<file path="src/rtl/billiard_pkg.sv">
// Shared constants and the shot controller state type for the billiard game.
package billiard_pkg;

  localparam int MAX_SHOT_SPEED = 512;
  localparam int SPEED_STEP     = 64;
  localparam int POWER_LEVELS   = 8;
  localparam int DIR_COUNT      = 16;

  typedef enum logic [1:0] {
    ST_LOCKED,
    ST_AIM,
    ST_CHARGE,
    ST_FIRE
  } shot_state_t;

endpackage

</file>
<file path="src/rtl/shot_dir_lut.sv">
// 16-direction unit vector ROM in Q6 (64 = 1.0); sine is the cosine table shifted by a quarter turn.
module shot_dir_lut (
  input  logic [3:0]        aimDir,
  output logic signed [7:0] cosQ6,
  output logic signed [7:0] sinQ6
);

  function automatic logic signed [7:0] cos_of(input logic [3:0] d);
    logic signed [7:0] v;
    case (d)
      4'd0:    v = 8'sd64;
      4'd1:    v = 8'sd59;
      4'd2:    v = 8'sd45;
      4'd3:    v = 8'sd24;
      4'd4:    v = 8'sd0;
      4'd5:    v = -8'sd24;
      4'd6:    v = -8'sd45;
      4'd7:    v = -8'sd59;
      4'd8:    v = -8'sd64;
      4'd9:    v = -8'sd59;
      4'd10:   v = -8'sd45;
      4'd11:   v = -8'sd24;
      4'd12:   v = 8'sd0;
      4'd13:   v = 8'sd24;
      4'd14:   v = 8'sd45;
      default: v = 8'sd59;
    endcase
    return v;
  endfunction

  assign cosQ6 = cos_of(aimDir);
  assign sinQ6 = cos_of(aimDir - 4'd4);

endmodule

</file>
<file path="src/rtl/cue_shot_ctrl.sv">
// Cue shot controller: frame-paced aim/charge FSM that launches the white ball with a one-cycle pulse.
module cue_shot_ctrl
  import billiard_pkg::*;
#(
  parameter int CHARGE_FRAMES = 4,
  parameter int AIM_REPEAT    = 3,
  parameter int SETTLE_FRAMES = 4
) (
  input  logic        clk,
  input  logic        resetN,
  input  logic        startOfFrame,
  input  logic        aimLeft,
  input  logic        aimRight,
  input  logic        chargeKey,
  input  logic        ballsMoving,
  output logic        chargeWhiteBall,
  output logic [10:0] WhiteBall_Xspeed_Charge,
  output logic [10:0] WhiteBall_Yspeed_Charge,
  output logic [3:0]  aimDir,
  output logic [3:0]  shotPower,
  output logic        readyToShoot
);

  shot_state_t state_q, state_d;
  logic [7:0]  settle_cnt_q, settle_cnt_d;
  logic [7:0]  aim_cnt_q, aim_cnt_d;
  logic [7:0]  charge_cnt_q, charge_cnt_d;
  logic [3:0]  aim_dir_q, aim_dir_d;
  logic [3:0]  shot_power_q, shot_power_d;
  logic [10:0] x_speed_q, x_speed_d;
  logic [10:0] y_speed_q, y_speed_d;
  logic        pulse_q, pulse_d;
  logic        ready_q, ready_d;

  logic signed [7:0]  cos_q6, sin_q6;
  logic [17:0]        mag_u;
  logic signed [17:0] x_prod, y_prod;

  shot_dir_lut u_dir_lut (
    .aimDir (aim_dir_q),
    .cosQ6  (cos_q6),
    .sinQ6  (sin_q6)
  );

  // Products peak at 512*64 = 32768, so 18 signed bits hold them without overflow.
  assign mag_u  = 18'(shot_power_q) * 18'(SPEED_STEP);
  assign x_prod = $signed(mag_u) * $signed({{10{cos_q6[7]}}, cos_q6});
  assign y_prod = $signed(mag_u) * $signed({{10{sin_q6[7]}}, sin_q6});

  always_comb begin
    state_d      = state_q;
    settle_cnt_d = settle_cnt_q;
    aim_cnt_d    = aim_cnt_q;
    charge_cnt_d = charge_cnt_q;
    aim_dir_d    = aim_dir_q;
    shot_power_d = shot_power_q;
    x_speed_d    = x_speed_q;
    y_speed_d    = y_speed_q;
    pulse_d      = 1'b0;

    case (state_q)
      ST_LOCKED: begin
        if (startOfFrame) begin
          if (ballsMoving) begin
            settle_cnt_d = 8'd0;
          end else if (settle_cnt_q + 8'd1 >= 8'(SETTLE_FRAMES)) begin
            settle_cnt_d = 8'd0;
            state_d      = ST_AIM;
          end else begin
            settle_cnt_d = settle_cnt_q + 8'd1;
          end
        end
      end
      ST_AIM: begin
        if (startOfFrame) begin
          if (ballsMoving) begin
            state_d      = ST_LOCKED;
            settle_cnt_d = 8'd0;
          end else if (chargeKey) begin
            state_d      = ST_CHARGE;
            shot_power_d = 4'd0;
            charge_cnt_d = 8'd0;
          end else if (aimLeft ^ aimRight) begin
            // First tick of a hold rotates immediately, then every AIM_REPEAT ticks.
            if (aim_cnt_q == 8'd0) begin
              aim_dir_d = aimLeft ? aim_dir_q - 4'd1 : aim_dir_q + 4'd1;
              aim_cnt_d = 8'(AIM_REPEAT - 1);
            end else begin
              aim_cnt_d = aim_cnt_q - 8'd1;
            end
          end else begin
            aim_cnt_d = 8'd0;
          end
        end
      end
      ST_CHARGE: begin
        if (startOfFrame) begin
          if (ballsMoving) begin
            state_d      = ST_LOCKED;
            shot_power_d = 4'd0;
            settle_cnt_d = 8'd0;
            charge_cnt_d = 8'd0;
          end else if (!chargeKey) begin
            if (shot_power_q != 4'd0) begin
              state_d   = ST_FIRE;
              pulse_d   = 1'b1;
              x_speed_d = 11'(x_prod >>> 6);
              y_speed_d = 11'(y_prod >>> 6);
            end else begin
              state_d = ST_AIM;
            end
          end else if (charge_cnt_q + 8'd1 >= 8'(CHARGE_FRAMES)) begin
            charge_cnt_d = 8'd0;
            if (shot_power_q < 4'(POWER_LEVELS)) begin
              shot_power_d = shot_power_q + 4'd1;
            end
          end else begin
            charge_cnt_d = charge_cnt_q + 8'd1;
          end
        end
      end
      ST_FIRE: begin
        state_d      = ST_LOCKED;
        shot_power_d = 4'd0;
        settle_cnt_d = 8'd0;
      end
      default: state_d = ST_LOCKED;
    endcase

    ready_d = (state_d == ST_AIM) || (state_d == ST_CHARGE);
  end

  always_ff @(posedge clk or negedge resetN) begin
    if (!resetN) begin
      state_q      <= ST_LOCKED;
      settle_cnt_q <= 8'd0;
      aim_cnt_q    <= 8'd0;
      charge_cnt_q <= 8'd0;
      aim_dir_q    <= 4'd0;
      shot_power_q <= 4'd0;
      x_speed_q    <= 11'd0;
      y_speed_q    <= 11'd0;
      pulse_q      <= 1'b0;
      ready_q      <= 1'b0;
    end else begin
      state_q      <= state_d;
      settle_cnt_q <= settle_cnt_d;
      aim_cnt_q    <= aim_cnt_d;
      charge_cnt_q <= charge_cnt_d;
      aim_dir_q    <= aim_dir_d;
      shot_power_q <= shot_power_d;
      x_speed_q    <= x_speed_d;
      y_speed_q    <= y_speed_d;
      pulse_q      <= pulse_d;
      ready_q      <= ready_d;
    end
  end

  assign chargeWhiteBall         = pulse_q;
  assign WhiteBall_Xspeed_Charge = x_speed_q;
  assign WhiteBall_Yspeed_Charge = y_speed_q;
  assign aimDir                  = aim_dir_q;
  assign shotPower               = shot_power_q;
  assign readyToShoot            = ready_q;

endmodule

</file>
<file path="config.mk">
export PLATFORM = asap7
export DESIGN_NAME = cue_shot_ctrl
export DESIGN_NICKNAME = d
export VERILOG_FILES = /design/src/rtl/billiard_pkg.sv /design/src/rtl/shot_dir_lut.sv /design/src/rtl/cue_shot_ctrl.sv
export SDC_FILE = /design/constraint.sdc
export NUM_CORES = 1
export LEC_CHECK = 0
export BUFFER_PORTS_ARGS = -buffer_cell BUFx2_ASAP7_75t_R
export CAP_MARGIN = 20
export CORE_MARGIN = 2
export CORE_UTILIZATION = 45
export CORNER = TC
export DETAILED_ROUTE_END_ITERATION = 12
export GPL_TIMING_DRIVEN = 0
export PLACE_DENSITY = 0.66
export SLEW_MARGIN = 30
export SYNTH_ARGS = -nofsm -noshare
export SYNTH_HDL_FRONTEND = slang
export SYNTH_SLANG_ARGS = --single-unit
</file>
<file path="constraint.sdc">
# times in ps, capacitances in fF
create_clock -name clk -period 1930 [get_ports clk]
set_input_delay 193 -clock clk [delete_from_list [all_inputs] [get_ports clk]]
set_output_delay 193 -clock clk [all_outputs]
set_load 1 [all_outputs]
</file>
* Word level (Yosys, flattened, before mapping)
Memories as Yosys holds them, arrays and structs flattened.
Index checks and enable logic that the tools add are counted.
W data, S select, Z words.
** Storage, ports and cells
- Memory bits (read-only) :: 256
- Input port bits :: 7
- Output and inout port bits :: 32
- Flip-flop bits (word level) :: 58
- Logic and storage cells :: 97
- Memories :: 2
** Memories
- (name not given) :: words 16, width 8, read ports 1, clocked after memory_dff 0, write ports 0, RTL line shot_dir_lut.sv:10 : case (d)
- (name not given) :: words 16, width 8, read ports 1, clocked after memory_dff 0, write ports 0, RTL line shot_dir_lut.sv:10
** Operators by class
- Multiplexer cells :: 42
- $add $sub $neg :: 7
- Eq/ne operators :: 15
- Multiply operators :: 2
- Magnitude comparators :: 3
- Bitwise gates (word level) :: 3
- Reductions and logical operators :: 13
** Operators with widths (number)
- $mux W8 :: 14
- $mux W4 :: 9
- $pmux W8 S3 :: 1
- $mul A5 B8 Y11 :: 2
- $mux W2 :: 10
- $add A8 B1 Y8 const B :: 2
- $ge A8 B3 Y1 const B :: 2
- $pmux W8 S2 :: 1
- $pmux W4 S3 :: 1
- $reduce_and A6 Y1 :: 2
- $ne A2 B2 Y1 const B :: 5
- $ne A3 B3 Y1 const B :: 3
- $add A4 B1 Y4 const B :: 2
- $logic_not A8 Y1 :: 1
- $pmux W2 S4 :: 1
- $reduce_and A8 Y1 :: 1
- $sub A8 B1 Y8 const B :: 1
- $eq A2 B2 Y1 const B :: 3
- $mux W1 :: 5
- $reduce_and A5 Y1 :: 1
- $eq A2 B1 Y1 const B :: 2
- $lt A4 B4 Y1 const B :: 1
- $ne A2 B1 Y1 const B :: 2
- $reduce_and A4 Y1 :: 1
- 11 further kinds :: 12

* Logic depth before layout (Yosys ltp)
Gate-level depths: netlist (run 1).
- Word-level depth :: 8
- Depth in mapped cells :: 19
- Gate-level depth less buffers :: 17

* Cells and area by module
From an unflattened synthesis (run 1), not the netlist that was laid out.
** Unflattened totals
- Cells, all modules :: 595
- Area total of the unflattened synthesis :: 74.825 um^2
** By module, submodules not included
- cue_shot_ctrl :: area each 68.643 um^2, times used 1, sequential area each 17.438 um^2, cells each 541
- shot_dir_lut :: area each 6.182 um^2, times used 1, sequential area each 0.000 um^2, cells each 54

* Least setup slack after synthesis (run 1)
No wires, ideal clock.
- Kind :: flip-flop to flip-flop
- From :: reg aim_dir_q[0] (netlist: aimDir[0])
- To :: reg x_speed_q[8] (netlist: WhiteBall_Xspeed_Charge[8])
- Library setup time :: 8.5 ps
- Stages on the path, launching flop included :: 20
- Buffers on the path :: 2
- Data required time :: 1921.5 ps
- Arrival :: 621.2 ps
- Clock period less this slack :: 629.7 ps
- Setup slack :: 1300.3 ps
- Cell sequence :: DFFASRHQNx1 > BUFx6f > INVx3 > AND3x1 > AOI21x1 > OA21x2 > BUFx2 > NOR2x1 > XNOR2x2 > XNOR2x2 > FAx1 > NOR3x1 > NAND2x1 > OAI21x1 > FAx1 > MAJx2 > MAJx2 > XNOR2x2 > AND2x2 > AO21x1
** Between the ends
- Cells in the longest elaborated chain, start to end :: 2
** Ends and longest elaborated chain
- start, declared :: RTL line cue_shot_ctrl.sv:28 : logic [3:0] aim_dir_q, aim_dir_d;
- start signal, assigned :: RTL line cue_shot_ctrl.sv:150 : aim_dir_q <= aim_dir_d;
- $mem_v2 Z16 W8
- $mul A5 B8 Y11 :: RTL line cue_shot_ctrl.sv:47 : assign x_prod = $signed(mag_u) * $signed({{10{cos_q6[7]}}, cos_q6});
- end signal, assigned :: RTL line cue_shot_ctrl.sv:152 : x_speed_q <= x_speed_d;
- end, declared :: RTL line cue_shot_ctrl.sv:30 : logic [10:0] x_speed_q, x_speed_d;
Every way passes these cells.
A chain may end at the register's enable or synchronous reset.

* Worst setup path in the final report (run 1)
- From :: reg aim_dir_q[1] (netlist: aimDir[1])
- To :: reg x_speed_q[8] (netlist: WhiteBall_Xspeed_Charge[8])
Same word-level chain as after synthesis.

==> run_results.csv, run 1 <==
group,metric,value,unit
outcome,status,"finished, final reports clean",
placed_design,dp_hpwl,1.17,mm
grt,grt_overflow,0,
cells_and_area,instances_no_fill,758,
placed_design,place_ws,1265,ps
grt,grt_max_degree,47,
worst_setup_path,worstPathCellList,"BUFx3 > BUFx2 > OR3x1 > OA21x2 > BUFx2 > NOR2x1 > XNOR2x2 > XNOR2x2 > FAx1 > NOR3x1 > NAND2x1 > OAI21x1 > FAx1 > MAJx2 > MAJx2 > XNOR2x2 > AND2x2 > AO21x1",
pwr,p_switching,84.8,µW
timing,drv_slew,0,
worst_setup_path,path_buf_inv,3,
cells_and_area,final_common_cell,"BUFx2",
routing,wl_m4,112,µm
pwr,seq_power_share,0.247,
cells_and_area,layout_common_cells,"60 x BUFx2, 59 x INVx1, 46 x DFFASRHQNx1, 46 x TIEHIx1, 41 x XNOR2x2",
die,pin_count,39,
worst_setup_path,worst_path_max_delay_cell,"FAx1",
timing,fin_tns_setup,0,ps
pwr,power_frac_comb,0.662,
die,coreArea,157,µm²
clock_network,holdBufCountCts,0,
pwr,internal_power,117,µW
clock_network,ctsLongestPathBuffers,2,
timing,min_period_over_period,0.346,
logic_synthesis,avgSynthCellArea,0.127,µm²
die,std_cell_rows,46,
logic_synthesis,synth_flop_cell,"DFFASRHQNx1",
logic_synthesis,ys_seq_elements,46,
logic_synthesis,yosys_warnings,1,
clock_network,clock_latency,60,ps
cells_and_area,area_growth,12.0,%
die,die_area,280,µm²
worst_setup_path,cpPeakStageDelay,84,ps
timing,fmax,1500,MHz
placed_design,portBuffers,36,
routing,ant_nets,0,
pwr,p_sw_frac,0.420,
hold_path,hold_class,"flop to flop",
pwr,clock_power_share,0.091,
routing,drtIter0Drc,100,
timing,slew_headroom,0.496,
worst_setup_path,crit_fanout,10,
worst_setup_path,critPathLaunchType,"flop",
routing,drc,0,
timing,hold_viol_final,0,
clock_network,path_clk_slew,26,ps
worst_setup_path,crit_required,1986,ps
clock_network,cts_tree,"built",
logic_synthesis,syn_inst,575,
pwr,power.density,2480,nW/µm²
routing,num_vias,5396,
logic_synthesis,async_reset_ff_frac,1.00,
clock_network,htreeDepth,2,
pwr,p_leak,0.0728,µW
placed_design,dp.cells,748,
die,die_w,16.7,µm
clock_network,cts.repair.resized,0,
timing,grt_setup_unrepaired,"false",
routing,finalWirelength,1.51,mm
worst_setup_path,critPathTopFamily,"adder cells",
pwr,irDropWorstVdd,0.000652,V
die,die_h,16.7,µm
routing,avgRoutedWirePerCell,1.99,µm
cells_and_area,antennaDiodeCount,0,
worst_setup_path,path_class,"flop to flop",
logic_synthesis,synthesis.area,72.8,µm²
timing,fin_ws,1261,ps
clock_network,cts_setup_buffers,0,
timing,worst_slew_pin_slew,161,ps
die,initial_core_util,0.464,
cells_and_area,nets,689,
grt,track_usage,0.0660,
placed_design,gp_congestion,0.583,
logic_synthesis,ys_seq_area_frac,0.239,
clock_network,cts_inserted_buffers,5,
routing,dr.pass1.iters,4,
logic_synthesis,synth.distinct_cells,42,
grt,grt_pass1_vias,5020,
timing,setup_violations,0,
routing,viasPerCell,7.12,
worst_setup_path,end_kind,"flop",
job,max_cap_viol_count,0,
pwr,power.total,202,µW
routing,wl_m2,596,µm
routing,wl_m3,785,µm
grt,grt_pass1_wl,2.46,mm
cells_and_area,layout-drive-gt1-share,0.395,
clock_network,numClockSinks,46,
clock_network,clockRootBuffer,"BUFx4",
timing,skew,3.25,ps
routing,top_layer,"M5",
worst_setup_path,cp_common_cell,"XNOR2x2",
timing,min_period,669,ps
worst_setup_path,worstPathArrival,724,ps
[layout make-up]
type / instances / area, µm²
plain buffers: 40 / 3.57
clock buffers: 8 / 0.962
fillers: 881 / 75.4
inverters: 63 / 2.86
multi-input cells: 425 / 48.9
flip-flops and latches: 46 / 17.4
well taps: 92 / 2.68
tie cells: 46 / 2.01
repair buffers: 38 / 3.15
[power groups by stage]
stage | combinational [µW] | clock (µW) | sequential (µW)
after CTS | 134 | 18.8 | 50.0
after global routing | 141 | 19.7 | 50.7
after floorplan | 115 | 0 | 49.8
after global placement | 133 | 0 | 50.5
after detailed placement | 134 | 0 | 50.8
final | 134 | 18.3 | 49.9
[registers in the layout, indices dropped and copies added (netlist names)]
| signal | count |
|---|---|
| WhiteBall_Xspeed_Charge | 11 |
| WhiteBall_Yspeed_Charge | 11 |
| aim_cnt_q | 8 |
| aimDir | 4 |
| shotPower | 4 |
| charge_cnt_q | 2 |
| settle_cnt_q | 2 |
| state_q | 2 |
| chargeWhiteBall | 1 |
| readyToShoot | 1 |
[metrics by stage]
stage / area, µm² / utilization / hold WS (ps)
finish: 81.6 / 0.520 / 56.3
global route: 81.6 / 0.520 / 58.7
CTS: 81.1 / 0.516 / 56.3
detailed placement: 80.1 / 0.510 / 57.4
global placement: 80.1 / 0.510 / 56.8
floorplan: 74.8 / - / 54.8
[routing by layer]
metal  track usage  up-vias
M1               -     2040
M2           0.150     3080
M3           0.141      251
M4          0.0175       25
M5         0.00876        0
M6               0        0
M7               0        -
[final timing paths]
kind	depth (start not counted)	startpoint	slack, ps	end
max reg2reg	18	aimDir[1]$_DFFE_PN0P_	1261	WhiteBall_Xspeed_Charge[8]$_DFFE_PN0P_
max	18	aimDir[1]$_DFFE_PN0P_	1261	WhiteBall_Xspeed_Charge[8]$_DFFE_PN0P_
min reg2reg	1	WhiteBall_Xspeed_Charge[0]$_DFFE_PN0P_	56	WhiteBall_Xspeed_Charge[0]$_DFFE_PN0P_
min	1	WhiteBall_Xspeed_Charge[0]$_DFFE_PN0P_	56	WhiteBall_Xspeed_Charge[0]$_DFFE_PN0P_
max in group asynchronous	2	resetN	1743	charge_cnt_q[1]$_DFFE_PN0P_
min in group asynchronous	1	resetN	130	WhiteBall_Yspeed_Charge[7]$_DFFE_PN0P_
[worst register-to-register path: cells and delay by family (launching register included)]
family | cells | stage delay (ps)
flops | 1 | 82
fa+ha+maj | 4 | 179
simple gates | 5 | 132
xor+xnor | 3 | 106
compound gates | 3 | 57
buf+inv | 3 | 107
[synthesized netlist by cell type, drive strengths merged, types with 13 or more instances]
| library cell | count | area [µm²] |
|---|---|---|
| OA21 | 38 | 3.88 |
| INV | 63 | 2.86 |
| NOR2 | 41 | 3.65 |
| OAI22 | 13 | 1.90 |
| DFFASRHQN | 46 | 17.4 |
| AND2 | 14 | 1.22 |
| BUF | 40 | 3.57 |
| OR2 | 26 | 2.27 |
| XNOR2 | 42 | 6.75 |
| OR3 | 29 | 2.54 |
| OA211 | 18 | 2.10 |
| AND3 | 19 | 1.66 |
| AO21 | 38 | 3.32 |
| NAND2 | 40 | 3.50 |
| FA | 17 | 3.47 |
[cell families after synthesis]
kind of cell               Yosys count  share of synthesized area
adders and majority gates           25                     0.0621
and+or+nand+nor                    189                      0.235
buffers and inverters              103                     0.0883
DFF                                 46                      0.239
xor gates and xnor gates            54                      0.119
AOI/OAI and AO/OA                  157                      0.255
other                                1                   0.000601
Note: power is estimated with default switching activity, not from simulation.
==> run 2: changes to the inputs <==
==> constraint.sdc (replaced) <==
# times in ps, capacitances in fF
create_clock -name clk -period 680 [get_ports clk]
set_input_delay 68 -clock clk [delete_from_list [all_inputs] [get_ports clk]]
set_output_delay 68 -clock clk [all_outputs]
set_load 1 [all_outputs]
==> run_results.csv, run 2 (synthesis results as in run 1) <==
group,metric,value,unit
routing,drtIter0Drc,107,
worst_setup_path,path_class,"flop to flop",
timing,slew_headroom,0.496,
placed_design,portBuffers,36,
worst_setup_path,end_kind,"flop",
grt,grt_pass1_wl,2.46,mm
worst_setup_path,crit_required,724,ps
clock_network,clock_latency,60,ps
routing,avgRoutedWirePerCell,1.99,µm
timing,grt_setup_unrepaired,"false",
placed_design,dp_hpwl,1.17,mm
die,die_h,16.7,µm
placed_design,gp_congestion,0.583,
grt,grt_max_degree,47,
routing,dr.pass1.iters,4,
die,die_w,16.7,µm
routing,finalWirelength,1.52,mm
cells_and_area,nets,691,
timing,min_period,644,ps
timing,min_period_over_period,0.946,
pwr,irDropWorstVdd,0.00185,V
placed_design,dp.cells,748,
clock_network,htreeDepth,2,
cells_and_area,instances_no_fill,760,
worst_setup_path,critPathLaunchType,"flop",
routing,ant_nets,0,
pwr,p_leak,0.0730,µW
timing,drv_slew,0,
timing,skew,3.10,ps
grt,grt_pass1_vias,5020,
pwr,power.density,7080,nW/µm²
routing,drc,0,
timing,fin_tns_setup,0,ps
clock_network,numClockSinks,46,
timing,fmax,1550,MHz
timing,worst_slew_pin_slew,161,ps
die,initial_core_util,0.464,
timing,hold_viol_final,0,
clock_network,cts_inserted_buffers,5,
grt,track_usage,0.0660,
cells_and_area,area_growth,12.3,%
die,std_cell_rows,46,
worst_setup_path,crit_fanout,10,
routing,num_vias,5417,
hold_path,hold_class,"primary input to async pin",
worst_setup_path,ff2ff_path_depth,16,
cells_and_area,layout_common_cells,"60 x BUFx2, 59 x INVx1, 46 x DFFASRHQNx1, 46 x TIEHIx1, 41 x XNOR2x2",
clock_network,ctsLongestPathBuffers,2,
cells_and_area,layout-drive-gt1-share,0.397,
clock_network,clockRootBuffer,"BUFx4",
grt,grt_overflow,0,
cells_and_area,final_common_cell,"BUFx2",
clock_network,path_clk_slew,26,ps
clock_network,holdBufCountCts,0,
worst_setup_path,worstPathArrival,688,ps
cells_and_area,antennaDiodeCount,0,
die,coreArea,157,µm²
job,max_cap_viol_count,0,
pwr,power.total,579,µW
outcome,status,"finished, final reports clean",
routing,viasPerCell,7.13,
clock_network,cts_tree,"built",
timing,setup_violations,0,
die,die_area,280,µm²
die,pin_count,39,
-- run 2: changes by cell type in the layout (fill, tap and decap cells not counted), sizes merged --
| cell | change |
|---|---|
| BUF | +2 |
-- run 2: layer usage --
layer	global-route usage	wire (µm)	up-vias
M7	0	0	-
M6	0	0	0
M5	0.00876	18	0
M4	0.0175	102	30
M3	0.141	789	235
M2	0.150	605	3107
M1	-	-	2045
-- run 2: metrics by stage --
stage | setup slack [ps] | hold WS (ps) | util | cell area, µm²
global route | 18.3 | 1.72 | 0.521 | 81.8
detailed placement | 15.0 | 57.4 | 0.510 | 80.1
finish | 36.4 | 4.69 | 0.521 | 81.8
global placement | 20.0 | 56.8 | 0.510 | 80.1
floorplan | 50.3 | 46.8 | - | 74.8
CTS | 10.1 | 22.7 | 0.516 | 81.1
-- run 2: power by group --
group	total [µW]	internal (µW)	leakage [µW]	switching, µW
Clock	52.0	25.8	0.00121	26.2
Sequential	142	119	0.00802	23.1
Combinational	385	192	0.0638	193
-- run 2: repair_timing --
item	in CTS	in global routing
gates resized for setup	0	0
endpoints found under the setup margin	0	1
setup buffers	0	2
-- run 2: cell type report --
type | instances | area (µm²)
Fill cell | 878 | 75.2
Inverter | 63 | 2.86
Buffer | 40 | 3.57
Clock buffer | 8 | 0.962
Tie cell | 46 | 2.01
Sequential cell | 46 | 17.4
Timing Repair Buffer | 40 | 3.32
Multi-Input combinational cell | 425 | 48.9
Tap cell | 92 | 2.68
-- run 2: final timing paths --
kind	start	to	slack, ps
setup / recovery	aimDir[0]$_DFFE_PN0P_	WhiteBall_Yspeed_Charge[8]$_DFFE_PN0P_	36
hold / removal	resetN	WhiteBall_Yspeed_Charge[7]$_DFFE_PN0P_	5
setup reg to reg	aimDir[0]$_DFFE_PN0P_	WhiteBall_Yspeed_Charge[8]$_DFFE_PN0P_	36
hold reg to reg	WhiteBall_Xspeed_Charge[0]$_DFFE_PN0P_	WhiteBall_Xspeed_Charge[0]$_DFFE_PN0P_	57
max in group asynchronous	resetN	charge_cnt_q[1]$_DFFE_PN0P_	618
min in group clk	startOfFrame	state_q[0]$_DFF_PN0_	25
-- run 2: worst max-delay path, stage by stage (launching register included) --
cell and delay [ps]:
DFFASRHQNx1 79, BUFx6f 32, BUFx3 31, NAND2x1 20, OA22x2 40, OR2x2 29, XOR2x2 34, XNOR2x2 38
FAx1 89, OA31x2 56, INVx1 14, FAx1 32, MAJx2 34, MAJx2 24, XNOR2x2 36, NAND2x1 11
OA21x2 23
==> run 3: changes to the inputs <==
--- a/config.mk
+++ b/config.mk
@@ -12,6 +12,7 @@
 export CORNER = TC
 export DETAILED_ROUTE_END_ITERATION = 12
 export GPL_TIMING_DRIVEN = 0
+export MAX_ROUTING_LAYER = M5
 export PLACE_DENSITY = 0.66
 export SLEW_MARGIN = 30
 export SYNTH_ARGS = -nofsm -noshare
==> run_results.csv, run 3 (synthesis results as in run 1) <==
group,metric,value,unit
worst_setup_path,crit_required,724,ps
die,die_area,280,µm²
routing,top_layer,"M5",
routing,finalWirelength,1.52,mm
clock_network,cts_inserted_buffers,5,
grt,grt_max_degree,47,
worst_setup_path,worstPathArrival,686,ps
timing,grt_setup_unrepaired,"false",
hold_path,hold_class,"primary input to async pin",
worst_setup_path,critPathLaunchType,"flop",
clock_network,numClockSinks,46,
grt,grt_overflow,0,
worst_setup_path,crit_fanout,10,
routing,viasPerCell,7.08,
timing,fin_tns_setup,0,ps
timing,min_period,642,ps
worst_setup_path,end_kind,"flop",
timing,fmax,1560,MHz
clock_network,cts.repair.resized,0,
timing,slew_headroom,0.493,
pwr,p_leak,0.0730,µW
die,die_h,16.7,µm
placed_design,gp_congestion,0.653,
placed_design,dp_hpwl,1.17,mm
die,die_w,16.7,µm
timing,hold_viol_final,0,
die,pin_count,39,
job,max_cap_viol_count,0,
clock_network,htreeDepth,2,
routing,drc,0,
pwr,power.density,7070,nW/µm²
cells_and_area,area_growth,12.3,%
clock_network,holdBufCountCts,0,
grt,grt_pass1_vias,5008,
timing,setup_violations,0,
cells_and_area,layout-drive-gt1-share,0.397,
clock_network,path_clk_slew,26,ps
timing,fin_ws,37.9,ps
cells_and_area,final_common_cell,"BUFx2",
routing,avgRoutedWirePerCell,1.99,µm
timing,min_period_over_period,0.944,
grt,track_usage,0.0857,
pwr,irDropWorstVdd,0.00185,V
timing,skew,2.87,ps
clock_network,clock_latency,59,ps
cells_and_area,layout_common_cells,"60 x BUFx2, 59 x INVx1, 46 x DFFASRHQNx1, 46 x TIEHIx1, 41 x XNOR2x2",
routing,dr.pass1.iters,4,
placed_design,place_ws,14.9,ps
routing,wl_m4,108,µm
outcome,status,"finished, final reports clean",
routing,num_vias,5380,
timing,drv_slew,0,
cells_and_area,nets,691,
timing,worst_slew_pin_slew,162,ps
die,coreArea,157,µm²
clock_network,cts_setup_buffers,0,
clock_network,ctsLongestPathBuffers,2,
die,initial_core_util,0.464,
worst_setup_path,path_class,"flop to flop",
cells_and_area,antennaDiodeCount,0,
routing,wl_m3,786,µm
placed_design,portBuffers,36,
routing,wl_m2,600,µm
clock_network,cts_tree,"built",
clock_network,clockRootBuffer,"BUFx4",
die,std_cell_rows,46,
routing,ant_nets,0,
routing,drtIter0Drc,106,
grt,grt_pass1_wl,2.46,mm
[run 3: cell counts in the layout (fill, tap and decap cells not counted)]
No cell type changed its count.
[run 3: per-layer routing]
layer | vias to the layer above | GRT usage
M4 | 25 | 0.0175
M3 | 221 | 0.141
M7 | - | -
M1 | 2044 | -
M6 | 0 | -
M5 | 0 | 0.00876
M2 | 3090 | 0.149
[run 3: power by group]
group,internal [µW],switching [µW],leakage [µW]
registers,119,23.0,0.00802
logic,192,193,0.0638
clock network,25.8,26.1,0.00121
[run 3: per-stage QoR]
stage               instance area [µm²]  utilization  instances  total power (µW)  hold slack, ps
finish                             81.8        0.521        760               578            4.87
global route                       81.8        0.521        760               604            1.72
CTS                                81.1        0.516        756               576            22.6
detailed placement                 80.1        0.510        748               524            57.4
global placement                   80.1        0.510        748               520            56.8
floorplan                          74.8            -        620               467            46.8
[run 3: worst paths after layout]
path / from / endpoint / slack, ps / cells past startpoint
max in group asynchronous: resetN / aimDir[2]$_DFFE_PN0P_ / 617 / 2
hold / removal: resetN / WhiteBall_Yspeed_Charge[7]$_DFFE_PN0P_ / 5 / 1
setup reg to reg: aimDir[0]$_DFFE_PN0P_ / WhiteBall_Yspeed_Charge[8]$_DFFE_PN0P_ / 38 / 16
hold reg to reg: WhiteBall_Xspeed_Charge[0]$_DFFE_PN0P_ / WhiteBall_Xspeed_Charge[0]$_DFFE_PN0P_ / 56 / 1
min in group clk: startOfFrame / state_q[0]$_DFF_PN0_ / 26 / 2
setup / recovery: aimDir[0]$_DFFE_PN0P_ / WhiteBall_Yspeed_Charge[8]$_DFFE_PN0P_ / 38 / 16
[run 3: layout make-up]
type | count | area [µm²]
fillers | 878 | 75.2
multi-input cells | 425 | 48.9
flip-flops and latches | 46 | 17.4
plain buffers | 40 | 3.57
repair buffers | 40 | 3.32
inverters | 63 | 2.86
well taps | 92 | 2.68
tie cells | 46 | 2.01
clock buffers | 8 | 0.962
[run 3: critical path: stages, from the launching register on]
cell         delay (ps)
DFFASRHQNx1          79
BUFx6f               32
BUFx3                31
NAND2x1              20
OA22x2               40
OR2x2                29
XOR2x2               34
XNOR2x2              38
FAx1                 89
OA31x2               56
INVx1                14
FAx1                 32
MAJx2                34
MAJx2                24
XNOR2x2              36
NAND2x1              11
OA21x2               23
